File: src/rtl/qsfp_i2c_cmd_arb.sv
// Per-transaction arbiter between the QSFP poller and host CSR TFR streams into one I2C command sink.
// Optional watchdog/abort path enabled by the macro QSFP_ARB_WATCHDOG_EN.
module qsfp_i2c_cmd_arb #(
    parameter int unsigned TIMEOUT_CYCLES = 65536,
    parameter bit          HOST_FIRST     = 1'b1
) (
    input  logic        clk,
    input  logic        reset,
    input  logic [9:0]  poll_data,
    input  logic        poll_valid,
    output logic        poll_ready,
    input  logic [9:0]  host_data,
    input  logic        host_valid,
    output logic        host_ready,
    output logic [15:0] m_data,
    output logic        m_valid,
    input  logic        m_ready,
    output logic        grant_poll,
    output logic        grant_host,
    output logic        proto_err,
    output logic        timeout_err
);
    typedef enum logic [1:0] {IDLE, OWN_POLL, OWN_HOST, ABORT} state_t;

    state_t     state, state_nxt;
    logic       tie_host, tie_host_nxt;
    logic       abort_sent, abort_sent_nxt;
    logic       out_free, poll_start, host_start;
    logic       load, drop, abort_load;
    logic [9:0] load_word;

    assign out_free   = ~m_valid | m_ready;
    assign poll_start = poll_valid & poll_data[9];
    assign host_start = host_valid & host_data[9];
    assign grant_poll = (state == OWN_POLL);
    assign grant_host = (state == OWN_HOST);

`ifdef QSFP_ARB_WATCHDOG_EN
    localparam logic [23:0] WD_LAST = 24'(TIMEOUT_CYCLES - 1);
    logic [23:0] wd;
    logic        wd_hit;

    assign wd_hit = (grant_poll | grant_host) & ~load & (wd == WD_LAST);

    always_ff @(posedge clk or posedge reset) begin
        if (reset)
            wd <= '0;
        else if ((grant_poll | grant_host) & ~load & ~wd_hit)
            wd <= wd + 24'd1;
        else
            wd <= '0;
    end

    always_ff @(posedge clk or posedge reset) begin
        if (reset) timeout_err <= 1'b0;
        else       timeout_err <= abort_load;
    end
`else
    assign timeout_err = 1'b0;
`endif

    always_comb begin
        state_nxt      = state;
        tie_host_nxt   = tie_host;
        abort_sent_nxt = abort_sent;
        poll_ready     = 1'b0;
        host_ready     = 1'b0;
        load           = 1'b0;
        load_word      = poll_data;
        drop           = 1'b0;
        abort_load     = 1'b0;
        unique case (state)
            IDLE: if (out_free) begin
                // Only a START/START collision is a tie; a stray non-START word is still taken and dropped.
                if (poll_start && host_start) begin
                    host_ready   = tie_host;
                    poll_ready   = ~tie_host;
                    tie_host_nxt = ~tie_host;
                end else begin
                    poll_ready = poll_valid;
                    host_ready = host_valid;
                end
                drop = (poll_ready & ~poll_data[9]) | (host_ready & ~host_data[9]);
                if (host_ready && host_data[9]) begin
                    load      = 1'b1;
                    load_word = host_data;
                    if (!host_data[8]) state_nxt = OWN_HOST;
                end else if (poll_ready && poll_data[9]) begin
                    load      = 1'b1;
                    load_word = poll_data;
                    if (!poll_data[8]) state_nxt = OWN_POLL;
                end
            end
            OWN_POLL: begin
                poll_ready = out_free;
                if (poll_valid && out_free) begin
                    load      = 1'b1;
                    load_word = poll_data;
                    if (poll_data[8]) state_nxt = IDLE;
                end
            end
            OWN_HOST: begin
                host_ready = out_free;
                if (host_valid && out_free) begin
                    load      = 1'b1;
                    load_word = host_data;
                    if (host_data[8]) state_nxt = IDLE;
                end
            end
            ABORT: begin
                if (!abort_sent) begin
                    if (out_free) begin
                        abort_load     = 1'b1;
                        abort_sent_nxt = 1'b1;
                    end
                end else if (m_ready) begin
                    state_nxt      = IDLE;
                    abort_sent_nxt = 1'b0;
                end
            end
            default: state_nxt = IDLE;
        endcase
`ifdef QSFP_ARB_WATCHDOG_EN
        if (wd_hit) state_nxt = ABORT;
`endif
    end

    always_ff @(posedge clk or posedge reset) begin
        if (reset) begin
            state      <= IDLE;
            tie_host   <= HOST_FIRST;
            abort_sent <= 1'b0;
            proto_err  <= 1'b0;
        end else begin
            state      <= state_nxt;
            tie_host   <= tie_host_nxt;
            abort_sent <= abort_sent_nxt;
            proto_err  <= drop;
        end
    end

    always_ff @(posedge clk or posedge reset) begin
        if (reset) begin
            m_valid <= 1'b0;
            m_data  <= '0;
        end else if (load) begin
            m_valid <= 1'b1;
            m_data  <= {6'b0, load_word};
        end else if (abort_load) begin
            m_valid <= 1'b1;
            m_data  <= 16'h0100;
        end else if (m_ready) begin
            m_valid <= 1'b0;
        end
    end
endmodule
File: config.mk
export PLATFORM = asap7
export DESIGN_NAME = qsfp_i2c_cmd_arb
export DESIGN_NICKNAME = d
export VERILOG_FILES = /design/src/rtl/qsfp_i2c_cmd_arb.sv
export SDC_FILE = /design/constraint.sdc
export NUM_CORES = 1
export LEC_CHECK = 0
export BUFFER_PORTS_ARGS = -buffer_cell BUFx2_ASAP7_75t_R
export CORE_MARGIN = 1
export CORE_UTILIZATION = 53
export CORNER = BC
export DETAILED_ROUTE_END_ITERATION = 8
export PLACE_DENSITY = 0.82
export SETUP_SLACK_MARGIN = 40.0
export SLEW_MARGIN = 30
export SYNTH_ARGS = -nofsm -noshare
export SYNTH_HDL_FRONTEND = slang
export SYNTH_SLANG_ARGS = --single-unit
File: constraint.sdc
# times in ps, capacitances in fF
create_clock -name clk -period 180 [get_ports clk]
set_input_delay 36 -clock clk [delete_from_list [all_inputs] [get_ports clk]]
set_output_delay 36 -clock clk [all_outputs]
set_load 0.5 [all_outputs]
File: asap7_excerpts/config.mk
# From asap7/config.mk (excerpt)
# A value set with ?= is a default, which the design's own settings replace.
export DONT_USE_CELLS          = *x1p*_ASAP7* *xp*_ASAP7*
export DONT_USE_CELLS          += SDF* ICG*
export PLACE_DENSITY ?= 0.60
export MIN_ROUTING_LAYER       ?= M2
export MIN_CLK_ROUTING_LAYER   ?= M4
export MAX_ROUTING_LAYER       ?= M7
File: asap7_excerpts/tech.lef
# From asap7/lef/asap7_tech_1x_201209.lef (excerpt)
LAYER M1
  TYPE ROUTING ;
  DIRECTION VERTICAL ;
  PITCH 0.036 ;
  WIDTH 0.018 ;
END M1
LAYER M2
  TYPE ROUTING ;
  DIRECTION HORIZONTAL ;
  WIDTH 0.018 ;
  PITCH 0.045 0.036 ;
END M2
LAYER M3
  TYPE ROUTING ;
  DIRECTION VERTICAL ;
  PITCH 0.036 ;
  WIDTH 0.018 ;
END M3
LAYER M4
  TYPE ROUTING ;
  DIRECTION HORIZONTAL ;
  PITCH 0.048 ;
  WIDTH 0.024 ;
END M4
LAYER M5
  TYPE ROUTING ;
  DIRECTION VERTICAL ;
  PITCH 0.048 ;
  WIDTH 0.024 ;
END M5
LAYER M6
  TYPE ROUTING ;
  DIRECTION HORIZONTAL ;
  PITCH 0.064 ;
  WIDTH 0.032 ;
END M6
LAYER M7
  TYPE ROUTING ;
  DIRECTION VERTICAL ;
  PITCH 0.064 ;
  WIDTH 0.032 ;
  TYPE ROUTING ;
  DIRECTION VERTICAL ;
END M7
# From asap7/lef/asap7sc7p5t_28_R_1x_220121a.lef (excerpt)
SITE asap7sc7p5t
  CLASS CORE ;
  SIZE 0.054 BY 0.270 ;
END asap7sc7p5t
File: asap7_excerpts/setRC.tcl
# From asap7/setRC.tcl (excerpt)
# kohm/um and fF/um, for estimates until the routed wires are extracted.
set_layer_rc -layer M2 -resistance 4.62311E-02 -capacitance 1.84542E-01
set_layer_rc -layer M3 -resistance 3.63251E-02 -capacitance 1.53955E-01
set_layer_rc -layer M4 -resistance 2.03083E-02 -capacitance 1.89434E-01
set_layer_rc -layer M5 -resistance 1.93005E-02 -capacitance 1.71593E-01
set_layer_rc -layer M6 -resistance 1.18619E-02 -capacitance 1.76146E-01
set_layer_rc -layer M7 -resistance 1.25311E-02 -capacitance 1.47030E-01
set_wire_rc -signal -resistance 3.23151E-02 -capacitance 1.73323E-01
set_wire_rc -clock -resistance 5.13971E-02 -capacitance 1.44549E-01
File: asap7_excerpts/cells.lib
/* Excerpt of the cell library that the flow read, with its values unchanged. It holds, for a
   selection of cell families, the type with the most total area after synthesis of run 1. Some
   cells of the worst setup path after synthesis of run 1 are included. Some of that path's arcs
   have their delay table, with only the index points near the path's slews and loads. Of an arc's
   conditions, only those that set its delay on the path are kept. The other tables are samples, cut
   to their first index points. Units and nominal conditions, the same in each file, are given once.
   Everything else is left out. */
/* asap7/lib/NLDM/asap7sc7p5t_AO_RVT_FF_nldm_211120.lib.gz */
library (asap7sc7p5t_AO_RVT_FF_nldm_211120) {
  delay_model : table_lookup;
  capacitive_load_unit (1,ff);
  leakage_power_unit : "1pW";
  time_unit : "1ps";
  voltage_unit : "1V";
  nom_temperature : 0;
  nom_voltage : 0.77;
  operating_conditions (PVT_0P77V_0C) {
    process : 1;
    temperature : 0;
    voltage : 0.77;
  }
  cell (AOI211x1_ASAP7_75t_R) {
    area : 0.17496;
    leakage_power () {
      value : 49.4074;
    }
    pin (Y) {
      direction : output;
      function : "(!A1 * !B * !C) + (!A2 * !B * !C)";
    }
    pin (A1) {
      direction : input;
      capacitance : 0.91577;
      rise_capacitance : 0.9071;
      fall_capacitance : 0.91577;
    }
    pin (A2) {
      direction : input;
      capacitance : 0.997;
      rise_capacitance : 0.981187;
      fall_capacitance : 0.997;
    }
    pin (B) {
      direction : input;
      capacitance : 0.975073;
      rise_capacitance : 0.958762;
      fall_capacitance : 0.975073;
    }
    pin (C) {
      direction : input;
      capacitance : 1.05968;
      rise_capacitance : 1.05968;
      fall_capacitance : 1.05803;
    }
  }
}
/* asap7/lib/NLDM/asap7sc7p5t_INVBUF_RVT_FF_nldm_220122.lib.gz */
library (asap7sc7p5t_INVBUF_RVT_FF_nldm_211120) {
  lu_table_template (delay_template_7x7_x1) {
    variable_1 : input_net_transition;
    variable_2 : total_output_net_capacitance;
  }
  cell (BUFx6f_ASAP7_75t_R) {
    area : 0.1458;
    pin (Y) {
      direction : output;
      function : "A";
      timing () {
        related_pin : "A";
        timing_sense : positive_unate;
        timing_type : combinational;
        cell_fall (delay_template_7x7_x1) {
          index_1 ("20, 40");
          index_2 ("5.76, 11.52");
          values ( \
            "18.0847, 20.795", \
            "22.59, 25.426" \
          );
        }
      }
    }
    pin (A) {
      direction : input;
      capacitance : 1.33316;
      rise_capacitance : 1.33316;
      fall_capacitance : 1.32962;
    }
  }
}
/* asap7/lib/NLDM/asap7sc7p5t_OA_RVT_FF_nldm_211120.lib.gz */
library (asap7sc7p5t_OA_RVT_FF_nldm_211120) {
  lu_table_template (delay_template_7x7_x1) {
    variable_1 : input_net_transition;
    variable_2 : total_output_net_capacitance;
  }
  cell (OA211x2_ASAP7_75t_R) {
    area : 0.11664;
    leakage_power () {
      value : 109.87;
    }
    pin (Y) {
      direction : output;
      function : "(A1 * B * C) + (A2 * B * C)";
    }
    pin (A1) {
      direction : input;
      capacitance : 0.541166;
      rise_capacitance : 0.536639;
      fall_capacitance : 0.541166;
    }
    pin (A2) {
      direction : input;
      capacitance : 0.570419;
      rise_capacitance : 0.570067;
      fall_capacitance : 0.570419;
    }
    pin (B) {
      direction : input;
      capacitance : 0.437017;
      rise_capacitance : 0.437017;
      fall_capacitance : 0.430291;
    }
    pin (C) {
      direction : input;
      capacitance : 0.447261;
      rise_capacitance : 0.447261;
      fall_capacitance : 0.439142;
    }
  }
  cell (OAI22x1_ASAP7_75t_R) {
    area : 0.1458;
    pin (Y) {
      direction : output;
      function : "(!A1 * !A2) + (!B1 * !B2)";
      timing () {
        related_pin : "B1";
        timing_sense : negative_unate;
        timing_type : combinational;
        when : "(A1 * A2 * !B2)";
        cell_rise (delay_template_7x7_x1) {
          index_1 ("5, 10, 20");
          index_2 ("0.72, 1.44");
          values ( \
            "9.0792, 10.9483", \
            "10.254, 12.1332", \
            "12.2839, 14.3653" \
          );
        }
      }
    }
    pin (A1) {
      direction : input;
      capacitance : 1.19764;
      rise_capacitance : 1.18129;
      fall_capacitance : 1.19764;
    }
    pin (A2) {
      direction : input;
      capacitance : 1.33519;
      rise_capacitance : 1.33519;
      fall_capacitance : 1.33423;
    }
    pin (B1) {
      direction : input;
      capacitance : 1.10439;
      rise_capacitance : 1.10301;
      fall_capacitance : 1.10439;
    }
    pin (B2) {
      direction : input;
      capacitance : 1.24926;
      rise_capacitance : 1.24926;
      fall_capacitance : 1.23281;
    }
  }
}
/* asap7/lib/NLDM/asap7sc7p5t_SIMPLE_RVT_FF_nldm_211120.lib.gz */
library (asap7sc7p5t_SIMPLE_RVT_FF_nldm_250407) {
  lu_table_template (delay_template_7x7) {
    variable_1 : input_net_transition;
    variable_2 : total_output_net_capacitance;
  }
  cell (AND2x4_ASAP7_75t_R) {
    area : 0.1458;
    pin (Y) {
      direction : output;
      function : "(A * B)";
      timing () {
        related_pin : "A";
        timing_sense : positive_unate;
        timing_type : combinational;
        cell_fall (delay_template_7x7) {
          index_1 ("5, 10, 20");
          index_2 ("2.88, 5.76");
          values ( \
            "14.2719, 16.503", \
            "15.9704, 18.202", \
            "19.2737, 21.5035" \
          );
        }
      }
    }
    pin (A) {
      direction : input;
      capacitance : 1.12829;
      rise_capacitance : 1.12829;
      fall_capacitance : 1.10568;
    }
    pin (B) {
      direction : input;
      capacitance : 1.0873;
      rise_capacitance : 1.08537;
      fall_capacitance : 1.0873;
    }
  }
  cell (AND4x1_ASAP7_75t_R) {
    area : 0.10206;
    cell_leakage_power : 60.849;
    leakage_power () {
      value : 60.849;
    }
    pin (Y) {
      direction : output;
      function : "(A * B * C * D)";
    }
    pin (A) {
      direction : input;
      capacitance : 0.65759;
      rise_capacitance : 0.656388;
      fall_capacitance : 0.65759;
    }
    pin (B) {
      direction : input;
      capacitance : 0.613859;
      rise_capacitance : 0.613859;
      fall_capacitance : 0.603316;
    }
    pin (C) {
      direction : input;
      capacitance : 0.612111;
      rise_capacitance : 0.612111;
      fall_capacitance : 0.600632;
    }
    pin (D) {
      direction : input;
      capacitance : 0.630056;
      rise_capacitance : 0.630056;
      fall_capacitance : 0.617848;
    }
  }
}
/* asap7/lib/NLDM/asap7sc7p5t_SEQ_RVT_FF_nldm_220123.lib */
library (asap7sc7p5t_SEQ_RVT_FF_nldm_220123) {
  lu_table_template (delay_template_7x7) {
    variable_1 : input_net_transition;
    variable_2 : total_output_net_capacitance;
  }
  power_lut_template (passive_power_template_7x1) {
    variable_1 : input_transition_time;
  }
  cell (DFFASRHQNx1_ASAP7_75t_R) {
    area : 0.37908;
    leakage_power () {
      value : 190.671;
    }
    pin (QN) {
      direction : output;
      function : "IQN";
      timing () {
        related_pin : "CLK";
        timing_sense : non_unate;
        timing_type : rising_edge;
        cell_fall (delay_template_7x7) {
          index_1 ("5, 10, 20");
          index_2 ("0.72, 1.44, 2.88, 5.76");
          values ( \
            "36.5224, 40.4407, 46.7566, 56.3899", \
            "38.0546, 41.9779, 48.2945, 57.9249", \
            "40.8568, 44.7739, 51.0991, 60.73" \
          );
        }
      }
    }
    pin (CLK) {
      direction : input;
      capacitance : 0.503152;
      rise_capacitance : 0.503152;
      fall_capacitance : 0.502958;
      internal_power () {
        when : "(!D * !RESETN * !SETN * !QN)";
        rise_power (passive_power_template_7x1) {
          index_1 ("5, 10");
          values ( \
            "0.3345, 0.32966" \
          );
        }
      }
    }
    pin (D) {
      direction : input;
      capacitance : 0.623429;
      rise_capacitance : 0.623429;
      fall_capacitance : 0.620511;
    }
    pin (RESETN) {
      direction : input;
      capacitance : 0.802909;
      rise_capacitance : 0.802909;
      fall_capacitance : 0.800303;
    }
    pin (SETN) {
      direction : input;
      capacitance : 1.16446;
      rise_capacitance : 1.16211;
      fall_capacitance : 1.16446;
    }
    ff (IQN,IQNN) {
      clear : "!SETN";
      clocked_on : "CLK";
      next_state : "!D";
      preset : "!RESETN";
    }
  }
}
# Word-level counts from Yosys, hierarchy flattened
# Index checks and enable logic that the tools add are counted.
# word_totals
reg_bits	22
out_inout_bits	23
wordCells	83
# op_classes
eq_ne	13
n_mux	44
bitwise	10
n_reduce_logical	10
# op_table
cell	count
$mux 16	2
$mux 10	3
$mux 1	23
$mux 2	11
$pmux 10 s2	1
$ne 2x2->1 const B	5
$reduce_and 10->1	1
$ne 3x3->1 const B	3
$pmux 2 s4	1
$logic_and 1x1->1	5
$and 1x1->1	4
$eq 2x2->1 const B	2
$ne 2x1->1 const B	2
$not 1->1	4
$pmux 1 s2	2
$pmux 1 s3	1
$reduce_and 3->1	1
$reduce_bool 3->1	1
$eq 2x1->1 const B	1
$logic_not 2->1	1
$or 1x1->1	2
$reduce_bool 2->1	1

# Longest topological paths before layout
# Gate-level depths: netlist of run 1.
# depth
word_depth	11
ltp_mapped	6

# Least setup slack after synthesis of run 1
# OpenSTA, ideal clock, no wires.
# synth_path
kind	register -> register
startpoint	register state[0]
endpoint	register m_data[0]
setup_ps	15.7
arrival_ps	160.5
required_time_ps	164.3
path_slack_ps	3.8
stages_incl_launch_ff	7
path_buffers	2
path_cell_list	DFFASRHQNx1 -> BUFx6f -> AND2x4 -> BUFx2 -> OR3x1 -> OA211x2 -> OAI22x1
# synth_between
elab_chain_cells	3
elab_cells_between_ends	9
classes_between	3 x eq/ne; 4 x mux; 2 x reduce/logical
# synth_lines
item	line	rtl
from (decl)	25	state_t state, state_nxt;
from (signal assigned)	135	state <= state_nxt;
$eq 2x2->1 (tied with other cells)	72	unique case (state)
$pmux 1 s3 (tied with other cells)	72	
$mux 16 / $reduce_bool 2->1 (equally long branches)	-	
to (signal assigned)	148	m_data <= {6'b0, load_word};
to (decl)	15	output logic [15:0] m_data,
# Several ways; a longest one is shown, not always the timed one.
# A chain may end at the register's enable or synchronous reset.

# Worst setup path after layout of run 1
# layout_path
startpoint	register state[1]
endpoint	output port host_ready
# layout_between
elab_chain_cells	2
elab_cells_between_ends	3
classes_between	1 x eq/ne; 1 x mux; 1 x reduce/logical
# layout_lines
item	line	rtl
$eq 2x2->1 / $logic_not 2->1 (equally long branches)	72	
$pmux 1 s2 *	72	
to (decl)	14	output logic host_ready,
# Every way passes the cells marked *; elsewhere a longest branch is shown, timed or not.

# The excerpt's cells in the synthesized netlist of run 1
# synth_cells_by_type
cell	count	total_area_um2
DFFASRHQNx1	16	6.065
AND4x1	14	1.429
AOI211x1	8	1.400
OA211x2	12	1.400
OAI22x1	6	0.875
BUFx6f	3	0.437
AND2x4	1	0.146
types not in the excerpt (24)	111	9.535
all cells	171	21.287

# Cell delays on the worst setup path before layout of run 1
# OpenSTA, ideal clock, no wires.
# synth_launch
kind	register -> register
launch_clk_at_ps	0.0
# synth_path_arcs
cell	pins	edge_in_out	input_transition_ps	fanout	load_fF	arc_delay_ps
DFFASRHQNx1	CLK to QN	rise to fall	0.0	2	1.77	40.3
BUFx6f	A to Y	fall to fall	20.8	10	9.02	19.8
AND2x4	A to Y	fall to fall	11.4	8	4.86	18.0
BUFx2	A to Y	fall to fall	9.9	10	8.60	24.4
OR3x1	B to Y	fall to fall	24.1	1	0.43	22.2
OA211x2	B to Y	fall to fall	7.4	1	1.10	25.6
OAI22x1	B1 to Y	fall to rise	10.4	1	0.62	10.1
# synth_capture
arrival_ps	160.5
required_time_ps	164.3
path_slack_ps	3.8

==> results of run 1 <==
per-stage QoR:
stage | cells | hold WS (ps) | worst slack [ps]
after floorplan | 192 | 31.3 | 9.60
after global placement | 277 | 38.4 | 0.502
after detailed placement | 277 | 38.6 | -1.39
after CTS | 304 | 9.69 | -3.50
after global routing | 318 | 8.20 | -11.7
final | 318 | 9.09 | -6.96
sequential cells by signal, indices dropped and copies added (netlist names):
register,cells
tie_host,1
m_valid,1
proto_err,1
m_data,10
abort_sent,1
state,2
per-layer routing:
metal / GRT usage [%] / up-vias / wire length [um]
M4: 2.78 / 40 / 74
M3: 23.2 / 176 / 314
M5: 2.35 / 0 / 27
M1: - / 788 / -
M6: 0 / 0 / 0
M7: 0 / - / 0
M2: 23.0 / 1119 / 185
worst max-delay path by stage:
stage                      end  slack (ps)  cells after the start
global route        host_ready         -12                      5
global placement     m_data[9]         0.5                      6
detailed placement   m_data[3]          -1                      5
floorplan            m_data[0]          10                      5
finish              host_ready          -7                      5
CTS                 poll_ready          -4                      4
what timing repair did:
item                                    in CTS  in global routing
cloned                                       1                  0
setup buffers                               22                 14
pin swaps                                   16                  6
endpoints found under the setup margin      22                 26
resized for setup                           21                  5
cells by family after synthesis:
| kind of cell | after synthesis |
|---|---|
| other | 2 |
| flip-flops | 16 |
| AND/OR/NAND/NOR | 53 |
| buffers and inverters | 45 |
| XOR/XNOR | 1 |
| AO/OA/AOI/OAI | 54 |
layout make-up:
type	count	area, sq um	share of cell area (%)
multi-input combinational	109	13.1	41.7
timing repair buffer	93	8.27	26.3
sequential	16	6.07	19.3
tap	46	1.34	4.27
inverter	27	1.25	3.99
tie	23	1.01	3.20
clock buffer	4	0.394	1.25
cells in the mapped netlist (5+ instances only):
master       number
AOI211x1          8
OAI21x1           5
OR3x1             6
OA211x2          12
OAI22x1           6
AND2x2            5
NAND2x1          11
AO21x1            7
DFFASRHQNx1      16
BUFx2            10
OR4x1             5
INVx1            27
AND4x1           14
AND3x1            5
power by group through the flow:
| stage | combinational (mW) | sequential (mW) | clock [mW] |
|---|---|---|---|
| 4_1_cts | 1.01 | 0.270 | 0.0924 |
| 2_1_floorplan | 0.658 | 0.278 | 0 |
| 6_report | 1.15 | 0.269 | 0.0934 |
| 3_3_place_gp | 0.776 | 0.286 | 0 |
| 5_1_grt | 1.18 | 0.272 | 0.0970 |
| 3_5_place_dp | 0.784 | 0.287 | 0 |
==> flow_summary.json, run 1 <==
{
  "path_buf_inv": 3,
  "synth_fa_ha_area_share_pct": 0,
  "p_sw_mw": 0.598,
  "reg2reg_depth": 5,
  "num_rows": 23,
  "crit_path_start": "state[1]",
  "grt_pass1_vias": 1955,
  "final_common_cell": "BUFx3",
  "htreeDepth": 1,
  "combPwrFrac_pct": 76.0,
  "syn_area_sq_um": 21.3,
  "crit_type": "flop to primary output",
  "fp.dieW_um": 8.34,
  "numClockSinks": 16,
  "netlist.area_leader.share_pct": 28.5,
  "coreArea_sq_um": 38.9,
  "clock_power_share_pct": 6.2,
  "outcome": "complete, but fails checks",
  "dieArea_sq_um": 69.5,
  "via_per_inst": 6.68,
  "swShare_pct": 39.6,
  "vias": 2123,
  "finClkSkew_ps": 2.12,
  "tritoncts": "built",
  "syn2layout_area_growth_pct": 47.6,
  "avgSynthCellArea_sq_um": 0.124,
  "ir_worst_vdd_v": 0.0162,
  "path_cells": "BUFx3 -> INVx5 -> AO21x1 -> AND3x1 -> BUFx3",
  "fillers": 192,
  "placed_cell_area_sq_um": 26.6,
  "critPathRequiredTime_ps": 144,
  "holdPathStages": 2,
  "hold_viol_final": 0,
  "failed_checks": "setup timing",
  "finalPower_mw": 1.51,
  "setup.worst_path.end_class": "primary output",
  "r2r_slack_ps": -3,
  "r2r_end": "m_data[0]",
  "cap_violations": 0,
  "synth_compound_area_share_pct": 33.4,
  "hold_start": "host_data[8]",
  "yosysSeqAreaShare_pct": 28.5,
  "ys_types": 31,
  "critPathMaxStageDelay_ps": 48,
  "ios": 48,
  "synth_comb_area_leader": "compound AO/OA/AOI/OAI gates",
  "hold_class": "input port to flop",
  "rsz0062_at_grt": "yes",
  "dieHeight_um": 8.34,
  "worstMarginPinSlew_ps": 101,
  "ys_seq_elements": 16,
  "whs_endpoint": "state[1]",
  "initial_core_util_pct": 54.7,
  "path_clk_slew_ps": 22,
  "numPortBuffers": 40,
  "drive_gt1_share_pct": 48.9,
  "grt_usage_pct": 10.6,
  "synthSimpleGateAreaFrac_pct": 23.7,
  "synth-main-ff-cell": "DFFASRHQNx1",
  "startpoint_type": "flop",
  "wl_per_cell_um": 1.89,
  "synthXorXnorAreaFrac_pct": 0.753,
  "p_int_mw": 0.911,
  "n_antenna_cell": 0,
  "r2r-start": "state[0]",
  "fin_crit_sh_pct": 104,
  "grt_pass1_wl_um": 926,
  "drc": 0,
  "clk_latency_ps": 33,
  "cp.arrival_ps": 151,
  "p_leak_nw": 18.1,
  "most-common-layout-cells": "49 x BUFx3, 36 x BUFx2, 25 x INVx1",
  "setup_ws_ps": -6.96,
  "fin_area_sq_um": 31.4,
  "hpwl_um": 379,
  "postRouteAntennaNets": 0,
  "max_freq_ghz": 5.35,
  "wirelength_um": 601,
  "cellPowerDensity_nw_per_um2": 48000,
  "layout.nets": 298,
  "crit_top_cell": "BUFx3",
  "root_buffer": "BUFx2",
  "p_seq_share_pct": 17.8,
  "synth-async-reset-ratio_pct": 100,
  "synthTopCellsByArea": "DFFASRHQNx1 28%, AND4x1 6.7%, AOI211x1 6.6%, OA211x2 6.6%, INVx1 5.5%",
  "synthCells": 171,
  "drt_first_pass_iters": 2,
  "slew_headroom_pct": 68.3,
  "yosys_warnings": 1,
  "slew_violations": 0,
  "place.gp.congestion": 0.490,
  "grt_overflow": 0,
  "crit_path_max_fanout": 3,
  "path_delay_family": "flip-flops",
  "grt_max_degree": 18,
  "tns_ps": -28.5,
  "hold_buffers": 0,
  "cts_buffer_depth": 2,
  "crit_path_top_delay_cell": "DFFASRHQNx1",
  "setup_viol": 10,
  "synth_area_leader_cell": "DFFASRHQNx1",
  "drt_iter0_markers": 77,
  "cts_made_buffers": 3,
  "post-route-util_pct": 80.8,
  "fin_crit_ps": 187
}
Power figures use the tool's default switching activity.
==> run 2: changes to the inputs <==
Settings changed: CORE_ASPECT_RATIO set to 0.8.
==> flow_summary.json, run 2 (synthesis gave the netlist of run 1 again) <==
{
  "outcome": "complete, but fails checks",
  "failed_checks": "setup timing",
  "wirelength_um": 571,
  "multi_input_area_sq_um": 13.2,
  "layout.nets": 294,
  "drive_gt1_share_pct": 48.9,
  "crit_path_max_fanout": 5,
  "tritoncts": "built",
  "slew_violations": 0,
  "hold_class": "input port to flop",
  "numPortBuffers": 40,
  "num_rows": 20,
  "setup_ws_ps": -6.88,
  "htreeDepth": 1,
  "fin_crit_sh_pct": 104,
  "setup_viol": 14,
  "worstMarginPinSlew_ps": 104,
  "slew_headroom_pct": 67.5,
  "m2_usage_pct": 20.8,
  "postRouteAntennaNets": 0,
  "path_clk_slew_ps": 24,
  "root_buffer": "BUFx2",
  "final_common_cell": "BUFx3",
  "drt_first_pass_iters": 4,
  "via_per_inst": 6.69,
  "startpoint_type": "flop",
  "syn2layout_area_growth_pct": 46.3,
  "rsz0062_at_grt": "yes",
  "largest_register": "m_data",
  "top_usage_layer": "M2",
  "ir_worst_vdd_v": 0.0146,
  "most-common-layout-cells": "40 x BUFx3, 39 x BUFx2, 24 x INVx1",
  "fp.dieW_um": 9.09,
  "drt_iter0_markers": 62,
  "dieArea_sq_um": 69.7,
  "cp.arrival_ps": 206,
  "p_leak_nw": 17.9,
  "drc": 0,
  "largest_reg_flops": 10,
  "hpwl_um": 374,
  "n_antenna_cell": 0,
  "m3_usage_pct": 18.1,
  "clk_latency_ps": 34,
  "hold_buffers": 0,
  "use_m4_pct": 3.86,
  "cap_violations": 0,
  "grt_max_degree": 18,
  "post-route-util_pct": 82.2,
  "max_freq_ghz": 5.35,
  "crit_type": "flop to flop",
  "cts_made_buffers": 3,
  "reg_top3": "m_data (10), state (2)",
  "grt_pass1_vias": 1895,
  "fillers": 210,
  "finClkSkew_ps": 3.45,
  "cts_buffer_depth": 2,
  "fin_crit_ps": 187,
  "initial_core_util_pct": 56.2,
  "tns_ps": -46.4,
  "vias": 2062,
  "critPathRequiredTime_ps": 199,
  "coreArea_sq_um": 37.9,
  "dieHeight_um": 7.67,
  "whs_ps": 8.21,
  "regArea_sq_um": 6.07,
  "hold_viol_final": 0,
  "place.gp.congestion": 0.496,
  "grt_usage_pct": 9.29,
  "numClockSinks": 16,
  "ios": 48,
  "grt_overflow": 0,
  "setup.worst_path.end_class": "flop",
  "cellPowerDensity_nw_per_um2": 47600,
  "grt_pass1_wl_um": 813,
  "wl_per_cell_um": 1.85
}
-- run 2: cell types whose count changed in the layout (fill, tap and decap cells not counted), sizes merged --
cell / previous run / this run
BUF: 97 / 93
-- run 2: path summary, 6_finish.rpt --
check / start / end / cells past startpoint / slack (ps)
setup / recovery: state[0] / m_data[1] / 7 / -7
hold / removal: host_data[8] / state[1] / 2 / 8
setup reg to reg: state[0] / m_data[1] / 7 / -7
hold reg to reg: abort_sent / abort_sent / 1 / 47
max in group asynchronous: reset / tie_host / 2 / 113
min in group asynchronous: reset / m_data[5] / 2 / 23
-- run 2: layout make-up --
cell class	count	area share [%]
timing repair buffer	89	25.9
inverter	27	4.12
clock buffer	4	1.26
multi-input combinational	109	42.2
sequential	16	19.5
tap	40	3.75
tie	23	3.23
-- run 2: routing by layer --
| metal | wire [um] | vias to the layer above | share of wire, % |
|---|---|---|---|
| M6 | 0 | 0 | 0 |
| M2 | 186 | 1091 | 33 |
| M7 | 0 | - | 0 |
| M3 | 287 | 165 | 50 |
| M5 | 22 | 0 | 3.9 |
| M1 | - | 780 | - |
| M4 | 75 | 26 | 13 |
-- run 2: power breakdown --
group	leakage, nW	internal [mW]	switching (mW)
sequential	1.84	0.226	0.0405
combinational	15.8	0.620	0.501
clock	0.283	0.0475	0.0460
-- run 2: repair_timing --
action | CTS | global route
endpoints found under the setup margin | 21 | 26
pin swaps | 14 | 11
resized for setup | 14 | 17
gates cloned | 0 | 1
setup buffers | 14 | 12
-- run 2: metrics by stage --
stage | area (sq um) | instances | total power [mW] | worst slack, ps
CTS | 29.2 | 295 | 1.33 | -3.42
global route | 31.1 | 308 | 1.52 | -9.49
floorplan | 22.9 | 192 | 0.936 | 9.60
detailed placement | 27.1 | 277 | 1.11 | -0.568
finish | 31.1 | 308 | 1.48 | -6.88
global placement | 27.1 | 277 | 1.11 | 0.991
-- run 2: worst max-delay path, stage by stage (launching register included) --
cell         delay, ps
DFFASRHQNx1         50
BUFx6f              19
BUFx6f              14
AND2x4              16
BUFx6f              14
OR3x1               19
OA211x2             26
OAI22x1             11
==> run 3: changes to the inputs <==
Settings changed: ABC_AREA set to 1, PLACE_DENSITY 0.82 to 0.93.
==> flow_summary.json, run 3 <==
{
  "hold_viol_final": 0,
  "setup_ws_ps": -9.61,
  "rsz0062_at_grt": "yes",
  "syn_area_sq_um": 21.0,
  "num_rows": 20,
  "synthTopCellsByCount": "36 x NAND2x1, 34 x INVx1, 20 x OAI21x1",
  "setup_viol": 14,
  "via_per_inst": 6.00,
  "synthCells": 184,
  "reg_top3": "m_data (10), state (2)",
  "drt_first_pass_iters": 4,
  "path_buf_inv": 2,
  "synth-main-ff-cell": "DFFASRHQNx1",
  "drc": 0,
  "hpwl_um": 367,
  "grt_pass1_wl_um": 822,
  "initial_core_util_pct": 55.7,
  "tritoncts": "built",
  "slew_headroom_pct": 66.8,
  "clk_latency_ps": 33,
  "worstMarginPinSlew_ps": 106,
  "cellPowerDensity_nw_per_um2": 43800,
  "final_common_cell": "BUFx3",
  "ys_seq_elements": 16,
  "grt_pass1_vias": 1791,
  "largest_register": "m_data",
  "critPathRequiredTime_ps": 200,
  "r2r-start": "m_valid",
  "hold_class": "input port to flop",
  "crit_type": "flop to flop",
  "fin_crit_sh_pct": 105,
  "synthTopCellsByArea": "DFFASRHQNx1 29%, NAND2x1 15%, OAI21x1 11%, INVx1 7.1%, AOI21x1 6.1%",
  "yosysSeqAreaShare_pct": 28.9,
  "path_clk_slew_ps": 21,
  "cap_violations": 0,
  "numPortBuffers": 40,
  "startpoint_type": "flop",
  "path_delay_family": "flip-flops",
  "most-common-layout-cells": "37 x BUFx3, 35 x BUFx2, 24 x NAND2x1",
  "grt_overflow": 0,
  "crit_path_max_fanout": 5,
  "tns_ps": -83.1,
  "drt_iter0_markers": 40,
  "setup.worst_path.end_class": "flop",
  "p_leak_nw": 18.8,
  "largest_reg_flops": 10,
  "grt_usage_pct": 9.66,
  "ir_worst_vdd_v": 0.0126,
  "place.gp.congestion": 0.515,
  "avgSynthCellArea_sq_um": 0.114,
  "max_freq_ghz": 5.27,
  "syn2layout_area_growth_pct": 47.4,
  "crit_path_top_delay_cell": "DFFASRHQNx1",
  "vias": 1914,
  "hold_start": "host_data[8]",
  "outcome": "complete, but fails checks",
  "synth-async-reset-ratio_pct": 100,
  "hold_buffers": 0,
  "wl_per_cell_um": 1.71,
  "ios": 48,
  "dieHeight_um": 7.62,
  "fp.dieW_um": 9.03,
  "finClkSkew_ps": 2.69,
  "synth.most_common_cell": "NAND2x1",
  "whs_ps": 20.9,
  "htreeDepth": 1,
  "postRouteAntennaNets": 0,
  "cts_made_buffers": 3,
  "layout.nets": 306,
  "coreArea_sq_um": 37.6,
  "failed_checks": "setup timing",
  "slew_violations": 0,
  "ys_types": 27,
  "grt_max_degree": 17,
  "synth_area_leader_cell": "DFFASRHQNx1",
  "cp.arrival_ps": 210,
  "wirelength_um": 546,
  "numClockSinks": 16,
  "cts_buffer_depth": 2,
  "finalPower_mw": 1.35,
  "yosys_warnings": 1,
  "n_antenna_cell": 0,
  "root_buffer": "BUFx2",
  "dieArea_sq_um": 68.8,
  "fin_crit_ps": 190,
  "crit_top_cell": "OAI21x1",
  "drive_gt1_share_pct": 50.9,
  "path_cells": "BUFx3 -> OAI21x1 -> NOR2x2 -> AOI21x1 -> NAND3x2 -> INVx5 -> NAND2x1 -> OAI21x1",
  "r2r_slack_ps": -10,
  "netlist.area_leader.share_pct": 28.9,
  "critPathMaxStageDelay_ps": 53,
  "crit_path_start": "m_valid"
}
## run 3: through the flow
stage	cells	instance area [sq um]	setup WS [ps]	utilization, %
floorplan	205	22.0	-7.42	-
global placement	292	26.8	2.03	71.3
detailed placement	292	26.8	-1.85	71.3
CTS	309	29.1	-3.47	77.2
global route	319	30.9	-15.9	82.1
finish	319	30.9	-9.61	82.1
## run 3: power by group
| group | internal, mW | total [mW] | leakage, nW | switching, mW |
|---|---|---|---|---|
| clock network | 0.0228 | 0.0655 | 0.130 | 0.0428 |
| registers | 0.225 | 0.264 | 1.84 | 0.0389 |
| logic | 0.486 | 1.02 | 16.8 | 0.535 |
| total | 0.734 | 1.35 | 18.8 | 0.617 |
## run 3: final timing paths
path | endpoint | cells after the start
max | m_data[6] | 8
min in group asynchronous | m_data[2] | 2
min | m_data[8] | 3
max in group asynchronous | tie_host | 2
min reg2reg | m_data[3] | 3
max reg2reg | m_data[6] | 8
## run 3: final cells by class
| cell class | instances | area (sq um) |
|---|---|---|
| multi-input cells | 120 | 13.3 |
| repair inverters | 1 | 0.0729 |
| fillers | 163 | 6.74 |
| inverters | 38 | 2.04 |
| flip-flops and latches | 16 | 6.07 |
| well taps | 40 | 1.17 |
| tie cells | 23 | 1.01 |
| clock buffers | 3 | 0.219 |
| repair buffers | 78 | 7.00 |
## run 3: cell families after synthesis
family	count (synthesis)	synth area share, %
AOI/OAI and AO/OA	44	23.7
other	2	0.418
DFF	16	28.9
xor gates and xnor gates	1	0.765
buffers and inverters	46	11.8
and+or+nand+nor	75	34.4
## run 3: routing by layer
layer | wire length [um] | GRT usage, % | up-vias
M7 | 0 | 0 | -
M6 | 1 | 0 | 0
M5 | 29 | 3.23 | 2
M4 | 70 | 3.00 | 39
M3 | 263 | 19.8 | 169
M2 | 182 | 21.2 | 979
M1 | - | - | 725
## run 3: worst min-delay path, cell delays in order
cell	delay (ps)
BUFx2	15
AOI21x1	9
AOI21x1	7
## run 3: what timing repair did
action / CTS / global route
gates resized for setup: 17 / 27
pin swaps: 14 / 19
endpoints found under the hold margin: 0 / 0
setup buffers: 13 / 10
endpoints found under the setup margin: 20 / 26
gates cloned: 1 / 0
